### src/rtl/dcf77_decoder.sv
// DCF77 minute-frame decoder: samples one bit per second, checks the frame on
// each minute mark and publishes BCD time/date when the frame is plausible.
module dcf77_decoder #(
  parameter int CLK_FREQ     = 500,
  parameter int SAMPLE_POINT = CLK_FREQ * 3 / 20
) (
  input  logic        clk,
  input  logic        nReset,
  input  logic        dcf_Signal_in,
  input  logic        clk_en_1hz,
  input  logic        minute_start_in,
  output logic [43:0] timeAndDate_out,
  output logic        data_valid,
  output logic        dcf_value
);

  localparam int CW = $clog2(SAMPLE_POINT + 1);

  logic [CW-1:0] r_sample_cnt;
  logic          r_armed;
  logic [5:0]    r_sec_cnt;
  logic [58:0]   r_frame;
  logic [5:0]    r_bits_rcvd;
  logic          r_synced;
  logic [36:0]   r_fields;
  logic          r_data_valid;
  logic          r_dcf_value;

  logic w_sample;
  logic w_valid;
  logic w_parity_ok;
  logic w_min_ok, w_hr_ok, w_day_ok, w_wd_ok, w_mon_ok, w_yr_ok;
  logic [2:0] w_sec_tens;
  logic [3:0] w_sec_units;

  // Armed by the second strobe so a missing second can never yield a bit.
  assign w_sample = r_armed && !clk_en_1hz && (r_sample_cnt == CW'(SAMPLE_POINT - 1));

  assign w_parity_ok = ~^r_frame[28:21] && ~^r_frame[35:29] && ~^r_frame[58:36];

  assign w_min_ok = (r_frame[24:21] <= 4'd9) && (r_frame[27:25] <= 3'd5);
  assign w_hr_ok  = (r_frame[32:29] <= 4'd9) &&
                    ((r_frame[34:33] < 2'd2) || ((r_frame[34:33] == 2'd2) && (r_frame[32:29] <= 4'd3)));
  assign w_day_ok = (r_frame[39:36] <= 4'd9) && (r_frame[41:36] != 6'd0) &&
                    ((r_frame[41:40] < 2'd3) || (r_frame[39:36] <= 4'd1));
  assign w_wd_ok  = (r_frame[44:42] != 3'd0);
  assign w_mon_ok = (r_frame[48:45] <= 4'd9) && (r_frame[49:45] != 5'd0) &&
                    (!r_frame[49] || (r_frame[48:45] <= 4'd2));
  assign w_yr_ok  = (r_frame[53:50] <= 4'd9) && (r_frame[57:54] <= 4'd9);

  assign w_valid = r_synced && (r_bits_rcvd == 6'd59) && !r_frame[0] && r_frame[20] &&
                   w_parity_ok && w_min_ok && w_hr_ok && w_day_ok && w_wd_ok &&
                   w_mon_ok && w_yr_ok;

  assign w_sec_tens  = 3'(r_sec_cnt / 6'd10);
  assign w_sec_units = 4'(r_sec_cnt % 6'd10);

  assign timeAndDate_out = {r_fields, w_sec_tens, w_sec_units};
  assign data_valid      = r_data_valid;
  assign dcf_value       = r_dcf_value;

  always_ff @(posedge clk) begin
    if (nReset) begin
      r_sample_cnt <= '0;
      r_armed      <= 1'b0;
      r_sec_cnt    <= '0;
      r_frame      <= '0;
      r_bits_rcvd  <= '0;
      r_synced     <= 1'b0;
      r_fields     <= '0;
      r_data_valid <= 1'b0;
      r_dcf_value  <= 1'b0;
    end else begin
      if (clk_en_1hz) begin
        r_sample_cnt <= '0;
        r_armed      <= 1'b1;
      end else begin
        if (r_sample_cnt != CW'(SAMPLE_POINT))
          r_sample_cnt <= r_sample_cnt + 1'b1;
        if (w_sample)
          r_armed <= 1'b0;
      end

      if (minute_start_in)
        r_sec_cnt <= '0;
      else if (clk_en_1hz)
        r_sec_cnt <= (r_sec_cnt == 6'd59) ? 6'd0 : r_sec_cnt + 1'b1;

      if (w_sample) begin
        r_dcf_value <= ~dcf_Signal_in;
        if (r_sec_cnt <= 6'd58)
          r_frame[r_sec_cnt] <= ~dcf_Signal_in;
        if (r_bits_rcvd != 6'd63)
          r_bits_rcvd <= r_bits_rcvd + 1'b1;
      end

      // Evaluation wins over a same-cycle sample: the new minute starts empty.
      if (minute_start_in) begin
        r_frame      <= '0;
        r_bits_rcvd  <= '0;
        r_synced     <= 1'b1;
        r_data_valid <= w_valid;
        if (w_valid)
          r_fields <= {r_frame[17], r_frame[18], r_frame[57:50], r_frame[49:45],
                       r_frame[44:42], r_frame[41:36], r_frame[34:29], r_frame[27:21]};
      end
    end
  end

endmodule

### config.mk
export PLATFORM = asap7
export DESIGN_NAME = dcf77_decoder
export DESIGN_NICKNAME = d
export VERILOG_FILES = /design/src/rtl/dcf77_decoder.sv
export SDC_FILE = /design/constraint.sdc
export NUM_CORES = 1
export LEC_CHECK = 0
export BUFFER_PORTS_ARGS = -buffer_cell BUFx4_ASAP7_75t_R
export CAP_MARGIN = 10
export CORE_MARGIN = 2.5
export CORE_UTILIZATION = 40
export CORNER = BC
export DETAILED_ROUTE_END_ITERATION = 10
export GPL_TIMING_DRIVEN = 0
export PLACE_DENSITY = 0.7
export RECOVER_POWER = 50
export SETUP_SLACK_MARGIN = 40.0
export SYNTH_ARGS = -nofsm -noshare
export SYNTH_HDL_FRONTEND = slang
export SYNTH_SLANG_ARGS = --single-unit
export TNS_END_PERCENT = 50
### constraint.sdc
# times in ps, capacitances in fF
create_clock -name clk -period 540 [get_ports clk]
set_clock_uncertainty 15 [all_clocks]
set_input_delay 108 -clock clk [delete_from_list [all_inputs] [get_ports clk]]
set_output_delay 108 -clock clk [all_outputs]
set_load 1 [all_outputs]
## Yosys cells after proc, flatten, opt, wreduce, memory -nomap -nowiden

Index checks and enable logic that the tools add are counted.

- Register bits: 119
- Output and inout bits: 46
- Word-level logic and storage cells: 83
- Bits of input ports: 5

- Div/mod/pow operators: 2
- Muxes and demuxes: 6
- Reduce and logical (&&, ||, !) cells: 41
- $lt $le $gt $ge: 15
- $add $sub $neg: 3
- Bitwise logic cells: 1
- Equality and inequality tests: 6

Operators with widths:

| operator | count |
|---|---|
| 59-bit bitwise mux | 1 |
| 4-bit <= comparator (second input constant) | 6 |
| 1-bit logical AND | 23 |
| 23-bit XNOR reduction | 1 |
| 6-bit by 1-bit adder with 6-bit output (second input constant) | 2 |
| 6-bit equality test (second input constant) | 2 |
| 4-bit by 2-bit <= comparator with 1-bit output (second input constant) | 2 |
| 8-bit XNOR reduction | 1 |
| 7-bit by 1-bit adder with 7-bit output (second input constant) | 1 |
| 7-bit equality test (second input constant) | 1 |
| 6-bit by 7-bit less-than comparator with 1-bit output (second input constant) | 1 |
| 7-bit != test (second input constant) | 1 |
| 7-bit XNOR reduction | 1 |
| 1-bit demux with 6-bit select | 1 |
| 6-bit by 4-bit divider with 6-bit output (second input constant) | 1 |
| 6-bit by 1-bit >= comparator with 1-bit output (second input constant) | 1 |
| 6-bit <= comparator (second input constant) | 1 |
| 6-bit by 4-bit modulo with 6-bit output (second input constant) | 1 |
| 6-bit two-way mux | 1 |
| 6-bit != test (second input constant) | 1 |
| 2-bit AND reduction | 3 |
| 6-bit nonzero test | 1 |
| 5-bit nonzero test | 1 |
| 4-bit by 1-bit <= comparator with 1-bit output (second input constant) | 1 |
| other kinds (10) | 18 |

## Depth between registers and ports, before layout

Gate-level depths: netlist (run 1).

- Word-level depth: 12
- Gate-level depth with buffers: 9
- Depth with buffers taken out: 6

## Worst setup path after synthesis (run 1)

Ideal clock, no wire load.

- Path kind: register to output
- From: reg r_sec_cnt[3]
- To: out timeAndDate_out[1]
- Cell stages (with the launch flop): 8
- Arrival time: 189.2 ps
- Buffers on the path: 1
- Required time: 417.0 ps
- Slack: 227.8 ps
- Cells stage by stage: DFFHQNx1 > BUFx2 > INVx1 > OR3x1 > OA211x2 > AO21x1 > OA21x2 > XNOR2x2

- Cells in the longest elaborated chain, start to end: 1

RTL lines:

| what | line | text |
|---|---|---|
| start, declared | 21 | `logic [5:0] r_sec_cnt;` |
| start signal, assigned | 87 | `r_sec_cnt <= (r_sec_cnt == 6'd59) ? 6'd0 : r_sec_cnt + 1'b1;` |
| 6-bit by 4-bit modulo with 6-bit output | 56 | `assign w_sec_units = 4'(r_sec_cnt % 6'd10);` |
| end, declared | 12 | `output logic [43:0] timeAndDate_out,` |

Every way passes these cells.

## Worst setup path after layout (run 1)

Ends and elaborated chain as after synthesis.

==> results of run 1 <==
==> registers in the layout, summed over array words and instances, names as in the netlist <==
name          count
r_armed           1
data_valid        1
dcf_value         1
r_frame          42
r_synced          1
r_sample_cnt      7
r_bits_rcvd       6
r_fields         37
r_sec_cnt         6
==> cells by family after synthesis <==
family	after synthesis	synth area share, %
AOI/OAI and AO/OA	162	18.21
buffers and inverters	162	10.88
DFF	102	27.56
xor gates and xnor gates	41	6.242
and+or+nand+nor	403	37.10
==> worst max-delay path by stage <==
stage	startpoint	to	slack, ps	cells past startpoint
finish	r_sec_cnt[3]	timeAndDate_out[1]	135	8
global route	r_sec_cnt[3]	timeAndDate_out[1]	126	8
CTS	r_sec_cnt[3]	timeAndDate_out[1]	137	8
detailed placement	r_sec_cnt[3]	timeAndDate_out[1]	201	8
global placement	r_sec_cnt[3]	timeAndDate_out[1]	199	8
floorplan	r_sec_cnt[3]	timeAndDate_out[1]	228	7
==> area by class of cell <==
type	instances	area, um2
fill	1353	145.7
multi-input combinational	606	66.43
sequential	102	29.74
buffer	94	8.675
timing repair buffer	47	4.797
tap	120	3.499
inverter	68	2.974
clock inverter	6	1.895
clock buffer	10	1.356
==> synthesized netlist by cell type, drive strengths merged <==
| library cell | number | area (um2) |
|---|---|---|
| AND2 | 10 | 0.9331 |
| AND3 | 107 | 9.360 |
| AND4 | 12 | 1.239 |
| AND5 | 79 | 9.739 |
| AO21 | 39 | 3.412 |
| AO22 | 1 | 0.1312 |
| AO32 | 1 | 0.1166 |
| AOI21 | 37 | 4.316 |
| AOI211 | 38 | 6.648 |
| BUF | 94 | 8.748 |
| DFFHQN | 102 | 29.74 |
| INV | 68 | 2.989 |
| NAND2 | 15 | 1.312 |
| NOR2 | 87 | 7.611 |
| NOR3 | 1 | 0.1604 |
| OA21 | 25 | 2.552 |
| OA211 | 11 | 1.283 |
| OAI21 | 9 | 1.050 |
| OAI22 | 1 | 0.1458 |
| OR2 | 8 | 0.6998 |
| OR3 | 44 | 3.849 |
| OR4 | 3 | 0.3062 |
| OR5 | 37 | 4.826 |
| XNOR2 | 33 | 5.438 |
| XOR2 | 8 | 1.298 |
==> power by group through the flow <==
stage          sequential, uW  clock (uW)  combinational [uW]
5_1_grt                   284         219                26.6
3_5_place_dp              296           0                25.7
6_report                  284         209                25.4
2_1_floorplan             296           0                21.5
4_1_cts                   284         210                25.8
3_3_place_gp              296           0                25.7
==> per-stage QoR <==
| step | hold WS (ps) | power [uW] |
|---|---|---|
| final | 30.27 | 518.5 |
| after global placement | 26.84 | 321.3 |
| after floorplan | 25.97 | 317.2 |
| after global routing | 31.20 | 530.0 |
| after CTS | 29.72 | 520.2 |
| after detailed placement | 28.16 | 321.4 |
==> worst max-delay path, delay by kind of cell (launching register included) <==
| kind | cells | cell delay, ps |
|---|---|---|
| buffers and inverters | 3 | 66 |
| AO/OA/AOI/OAI | 3 | 65 |
| flip-flops | 1 | 39 |
| AND/OR/NAND/NOR | 1 | 34 |
| XOR/XNOR | 1 | 21 |
==> routing by layer <==
| layer | vias to the layer above | GRT usage, % | wire length (um) | share of wire (%) |
|---|---|---|---|---|
| M7 | - | 0 | 0 | 0 |
| M6 | 0 | 0 | 0 | 0 |
| M5 | 2 | 1.126 | 41 | 1.6 |
| M4 | 38 | 1.791 | 221 | 8.8 |
| M3 | 486 | 12.47 | 1199 | 48 |
| M2 | 4639 | 15.84 | 1058 | 42 |
| M1 | 3293 | - | - | - |
==> impl_summary.md, run 1 <==
Power
The peak ir drop on the vdd network is just under 2 mV. The internal portion of the total power is between 300 and 400 uW. The analysis attributes to net switching a power of 147.7 uW.

The static power due to leakage is 0.07654 uW. The fraction of power spent switching nets is 28.48%. The clock network fraction of design power is 40.3%. For this design the ratio of total power to cell area is 4344 nW/um2.

Combinational cells account for 4.9% of the total power. The share of total power dissipated in sequential elements is around 55%.

Status
The run finished with clean final reports.

Timing
After routing, the total negative slack on setup checks comes to 0 ps. Counting I/O delays and the setup requirement, the final critical path takes 405.1 ps. Setup repair after global routing left no endpoint under its margin. The normalized max-slew margin is 83.74%. The top achievable clock speed is 2469 MHz. At the pin with the least slew margin, the transition time is around 52 ps.

The final hold violation count is 0. The worst path meets setup with ~130 ps of slack. The count of endpoints failing setup in the final report is 0. The number of pins exceeding their max-slew limit in the final report is 0. The period utilization is about three quarters.

Floorplan
The initial utilization of the core area, before any placement, comes to 40.71%. In this run the standard cell core region covers 265.1 um2. The height of the die is around 21 um.

The number of standard-cell rows in the floorplan is 60. The die width is about 21 um. The overall die area is 459.0 um2. The I/O pin count is 51.

Run
Max-cap violations in this run came to 0.

Route
The count of nets left with antenna violations once routing finished came out at 0. The count of TritonRoute iterations in the first routing pass is 4. Dividing the detail-routed wire length by the instance count gives 2.395 um. The ratio of routed vias to standard cells is around 8. The routed layout has 8458 vias.

The starting DRC count in detailed routing is ~280. For this block, the routed nets add up to 2.522 mm of wire. For this run, design rule violations remaining after detail routing come to 0.

Min path
The hold path depth is 1. The worst hold-check path type is reg2reg. The worst hold path begins at r_bits_rcvd[5]. For hold timing, the worst endpoint is r_bits_rcvd[4].

CTS
The buffer type at the clock tree root is BUFx4. The register clock-pin slew on the reported worst setup and hold paths is about 30 ps. The count of instances resized after the clock tree is built is 0. At the later pin of the worst-skew pair, clock insertion delay measures between 50 and 60 ps. The number of setup buffers added after CTS is 0. In this run the deepest clock path goes through 2 buffers. The total number of H-tree levels is 3. The total clock sinks is a little over 100. For this design, the CTS-stage hold fixing added 0 buffers. TritonCTS created 9 clock buffers. The CTS tree is built.

Yosys
Sequential elements use 27.56% of the synthesized area. Synthesis handed over a netlist of 870 instances. The total number of yosys warnings is 1. The unique cell type count in the Yosys netlist is 37.

The total nets after synthesis is 875. Synthesis inferred 102 register bits. A synthesized cell averages 0.1240 um2. The summed instance area of the synthesized netlist is ~110 um2.

Critical path
The type of element launching the critical path is a flop. The required time of the critical path is 417 ps. Data on the critical path arrives at its endpoint at 282 ps.

Along the worst path, the maximum fanout reaches 10. Among all stages on the critical path, the largest delay is contributed by DFFHQNx1. The endpoint identified for the worst register-to-register timing path is r_fields[33]. The startpoint of the worst register-to-register path is r_frame[40]. Walking the worst path, the cells encountered are BUFx2 -> INVx1 -> OR3x1 -> OA211x2 -> AO21x1 -> OA21x2 -> XNOR2x2 -> BUFx4. The number of cells on the worst reg-to-reg path is 8. The slack of the worst reg-to-reg path is roughly 260 ps. The type of element capturing the critical path is a primary output. For this run, the slowest stage of the critical path takes 39 ps. The critical path class is reg2out.

Global route
The first global-routing pass estimated between 3 and 4 mm of wire. The number of global-route vias before repair came to 7520. The global-route usage over all layers is 6.448%. The total overflow reported by the global router is 0.

Entering global routing, the biggest net connects 22 pins.

Cells and area
The number of antenna diodes in the final layout is 0. The post-route netlist has approximately 30% of its cells at a drive strength greater than 1. The number of non-filler instances in the completed layout is ~1100.

The final-stage net count is 933. The area growth from synthesis to layout is 10.62%. The leading cell type in the layout, fill and taps excluded is AND3x1. Leaving out fill and tap cells, the most frequent cells in the layout are 107 x AND3x1, 102 x DFFHQNx1, 87 x NOR2x1, 76 x AND5x1, 68 x INVx1.

With fillers left out, the area of the finished cells amounts to 119.4 um2. Measured on the finished design, the core utilization comes to 45.03%.

Place
The number of placed instances with taps included is 1037. The count of buffers added on input and output ports is 47. The weighted congestion at the end of routability-driven global placement is 0.5816. The post-DP HPWL is 1.926 mm. The placed instances occupy a cell area of ~120 um2. Timing analysis after detailed placement gives a worst setup slack of about 200 ps.
(Power assumes the default switching activity.)
==> run 2: changes to the inputs <==
ABC_AREA = 1   (was not set)
PLACE_DENSITY = 0.72   (was 0.7)
clock period = 370 ps   (was 540 ps; I/O delays follow)
==> run 2 against run 1 <==
Die area shrank 16%. Sequential cell count unchanged. Clock power grew 12%. Area after synthesis shrank 20%. Largest power group unchanged. Wire length shrank 37%. Critical endpoint unchanged. Global-route usage decreased by 1.4 points.
==> impl_summary.md, run 2 <==
Cells and area
Leaving out fill and tap cells, the most frequent cells in the layout are 120 x INVx1, 101 x DFFHQNx1, 55 x AND3x1, 55 x BUFx4, 52 x NOR2x1. The flip-flop and latch area is 29.76 um2 (about the same). The flip-flop count of the largest register after layout was 42 (unchanged). Relative to the synthesized area, the layout overhead comes to 13.54%. The filler cell count in the final layout is 1105 (-18%).

The leading cell type in the layout, fill and taps excluded is INVx1. The final antenna diode count is 0 (unchanged). The total non-filler cell area in the finished layout was 97.69 um2 (-18%). The footprint of the multi-input gates is 47.85 um2 (-28%). Ranked by flip-flop count, first place goes to r_frame. The final-stage net count is 764 (-18%). The share of final-layout standard cells stronger than drive strength 1 was 35.34% (+5.3 points). In the final layout, the registers with the most flip-flops are r_frame (42), r_fields (37), r_sample_cnt (7).

Route
The routed length per instance is 1.817 um (-24%). The count of unresolved DRC violations after routing is 0 (unchanged). The residual antenna-violating net count after detailed routing is 0 (unchanged). The count of TritonRoute iterations in the first routing pass is 4 (unchanged). The ratio of routed vias to standard cells came to 6.268 (-22%). The vias after detailed routing is 5453 (-36%).

The starting DRC count in detailed routing is 96 (-65%). The total length of routed wires is 1.581 mm (-37%).

Floorplan
The number of standard-cell rows in the floorplan is 53 (-12%). The I/O pin count is 51 (unchanged). The starting density of the core is 41.24% (+0.53 points). The height of the die was 19.67 um (-8.2%). The core outline area is 208.6 um2 (-21%). The overall die area is 386.7 um2 (-16%). The die width is 19.67 um (-8.2%).

Yosys
The number of standard cells after synthesis is 686 (-21%). Sorting the synthesized cells by area gives the leading types as DFFHQNx1 35%, INVx1 6.2%, AND3x1 5.6%. The top flip-flop cell by instance count after synthesis is DFFHQNx1.

The biggest area contributor in the post-synthesis netlist is DFFHQNx1. The summed instance area of the synthesized netlist is 86.04 um2 (-20%). The top-area cell type share of the netlist area was 34.57% (+7.0 points). The post-synthesis async set-or-reset flop share is 0% (unchanged). The total nets after synthesis is 691 (-21%). The total number of yosys warnings was 1 (unchanged). The post-synthesis sequential element count is 102 (unchanged).

The average size of a mapped cell was 0.1254 um2 (+1.1%). Sorting the synthesized cells by how often they occur yields 121 x INVx1, 102 x DFFHQNx1, 55 x AND3x1. The most common cell in the netlist is INVx1. The unique cell type count in the Yosys netlist is 31 (-16%). The sequential cell area fraction in the yosys report is 34.57% (+7.0 points).

CTS
The clock insertion delay at the later pin of the skew report is 51 ps (-5 ps). The hold-fix buffer count after cts is 0 (unchanged). The cell sitting at the root of the clock tree is a BUFx4. The largest buffer count on any clock path is 2 (unchanged). TritonCTS built the clock tree. The number of buffers created by CTS is 9 (unchanged). The total number of H-tree levels was 3 (unchanged). The register clock-pin slew on the reported worst setup and hold paths was 22 ps (-9 ps).

The total clock sinks is 102 (unchanged).

Global route
The number of global-route vias before repair came to 5126 (-32%). The global-route wire length before repair was 2.529 mm (-36%). The maximum number of pins on one net before global-route repair came to 17 (-23%). The total overflow reported by the global router is 0 (unchanged). The global-route usage over all layers is 5.037% (-1.4 points).

Power
The static power due to leakage came to 0.06933 uW (-9.4%). The power per cell area was 7047 nW/um2 (+62%). The peak ir drop on the vdd network is 2.741 mV (+38%).

Place
The count of buffers inserted at the top-level ports was 49 (+4.3%). The instance area after placement is 94.13 um2 (-19%). The worst-case setup slack after placement is 48.39 ps (-152.2 ps).

The weighted congestion at the end of routability-driven global placement is 0.5576 (-4.1%). The post-DP HPWL was 1.259 mm (-35%).

Timing
The final worst-path setup slack is 28.33 ps (-106.6 ps). The number of pins exceeding their max-slew limit in the final report is 0 (unchanged). Setup repair after global routing could not meet its margin everywhere. The period utilization is 92.34%.

The time the final worst path needs with I/O delays and setup is 341.7 ps. For this run, the top clock speed supported by timing is 2927 MHz. The count of endpoints failing setup in the final report is 0 (unchanged).

The normalized max-slew margin is 76.24% (-7.5 points). The worst-case hold slack was 20.57 ps (-9.693 ps). The aggregate negative setup slack is 0 ps (unchanged). The slew at the pin closest to its max-slew limit is 76.04 ps (+23.99 ps). The final hold violation count is 0 (unchanged).

Status
The run finished with clean final reports.

Critical path
The peak fanout along the critical path is 4 (-6). The critical path class is reg2out. The endpoint arrival time on the critical path is 253 ps (-29 ps). The required time of the critical path came to 281 ps (-136 ps). STA classifies the critical path endpoint as a primary output. The type of element launching the critical path is a flop.

Run
The number of maximum-capacitance violations is 0 (unchanged).

Min path
The worst hold path belongs to the class in2reg.
## run 2: final timing paths
path	from	end	slack, ps	cells past startpoint
hold / removal	nReset	data_valid	21	2
hold reg to reg	data_valid	data_valid	22	1
setup reg to reg	r_frame[46]	r_fields[34]	106	9
setup / recovery	r_sec_cnt[4]	timeAndDate_out[1]	28	9
## run 2: worst max-delay path, cell delays in order (launching register included)
cell	delay (ps)
DFFHQNx2	55
BUFx6f	18
BUFx6f	11
AO21x1	15
OA21x2	18
NAND2x1	12
NAND3x1	15
AOI21x1	17
XOR2x2	28
BUFx6f	12
## run 2: layout make-up
| class | instances | share of cell area (%) |
|---|---|---|
| sequential | 102 | 30.46 |
| clock buffer | 13 | 1.418 |
| inverter | 124 | 5.627 |
| timing repair buffer | 62 | 6.478 |
| clock inverter | 3 | 0.5075 |
| multi-input combinational | 432 | 48.99 |
| tap | 106 | 3.164 |
| buffer | 28 | 3.358 |
## run 2: logic make-up (layout without fill, tap and decap cells)
kind of cell,Yosys count,count (layout),share of synthesized area [%]
AND/OR/NAND/NOR,251,251,30.20
buffers and inverters,152,230,10.08
AO/OA/AOI/OAI,142,142,17.69
XOR/XNOR,39,39,7.456
flip-flops,102,102,34.57
## run 2: stage by stage
step / utilization, % / total power [uW] / std cells
final: 46.82 / 688.4 / 870
after global routing: 46.82 / 707.9 / 870
after CTS: 46.72 / 693.5 / 868
after detailed placement: 45.12 / 470.6 / 841
after global placement: 45.12 / 470.4 / 841
after floorplan: - / 463.7 / 686
## run 2: routing by layer
metal / part of all wire, % / up-vias / track usage [%] / routed length [um]
M1: - / 2304 / - / -
M2: 40 / 2895 / 11.26 / 636
M3: 49 / 212 / 10.08 / 779
M4: 8.3 / 40 / 2.128 / 132
M5: 1.9 / 2 / 0.9163 / 30
M6: 0.13 / 0 / 0 / 2
M7: 0 / - / 0 / 0
## run 2: power by group
| part | internal (uW) | switching (uW) |
|---|---|---|
| logic | 12.2 | 27.2 |
| clock network | 90.7 | 144 |
| registers | 413 | 0.739 |
| total | 516 | 172 |
## run 2: repair_timing
action | 4_1_cts | 5_1_grt
setup endpoints to repair | 4 | 4
setup buffers | 11 | 2
pin swaps | 11 | 6
resized for setup | 15 | 3
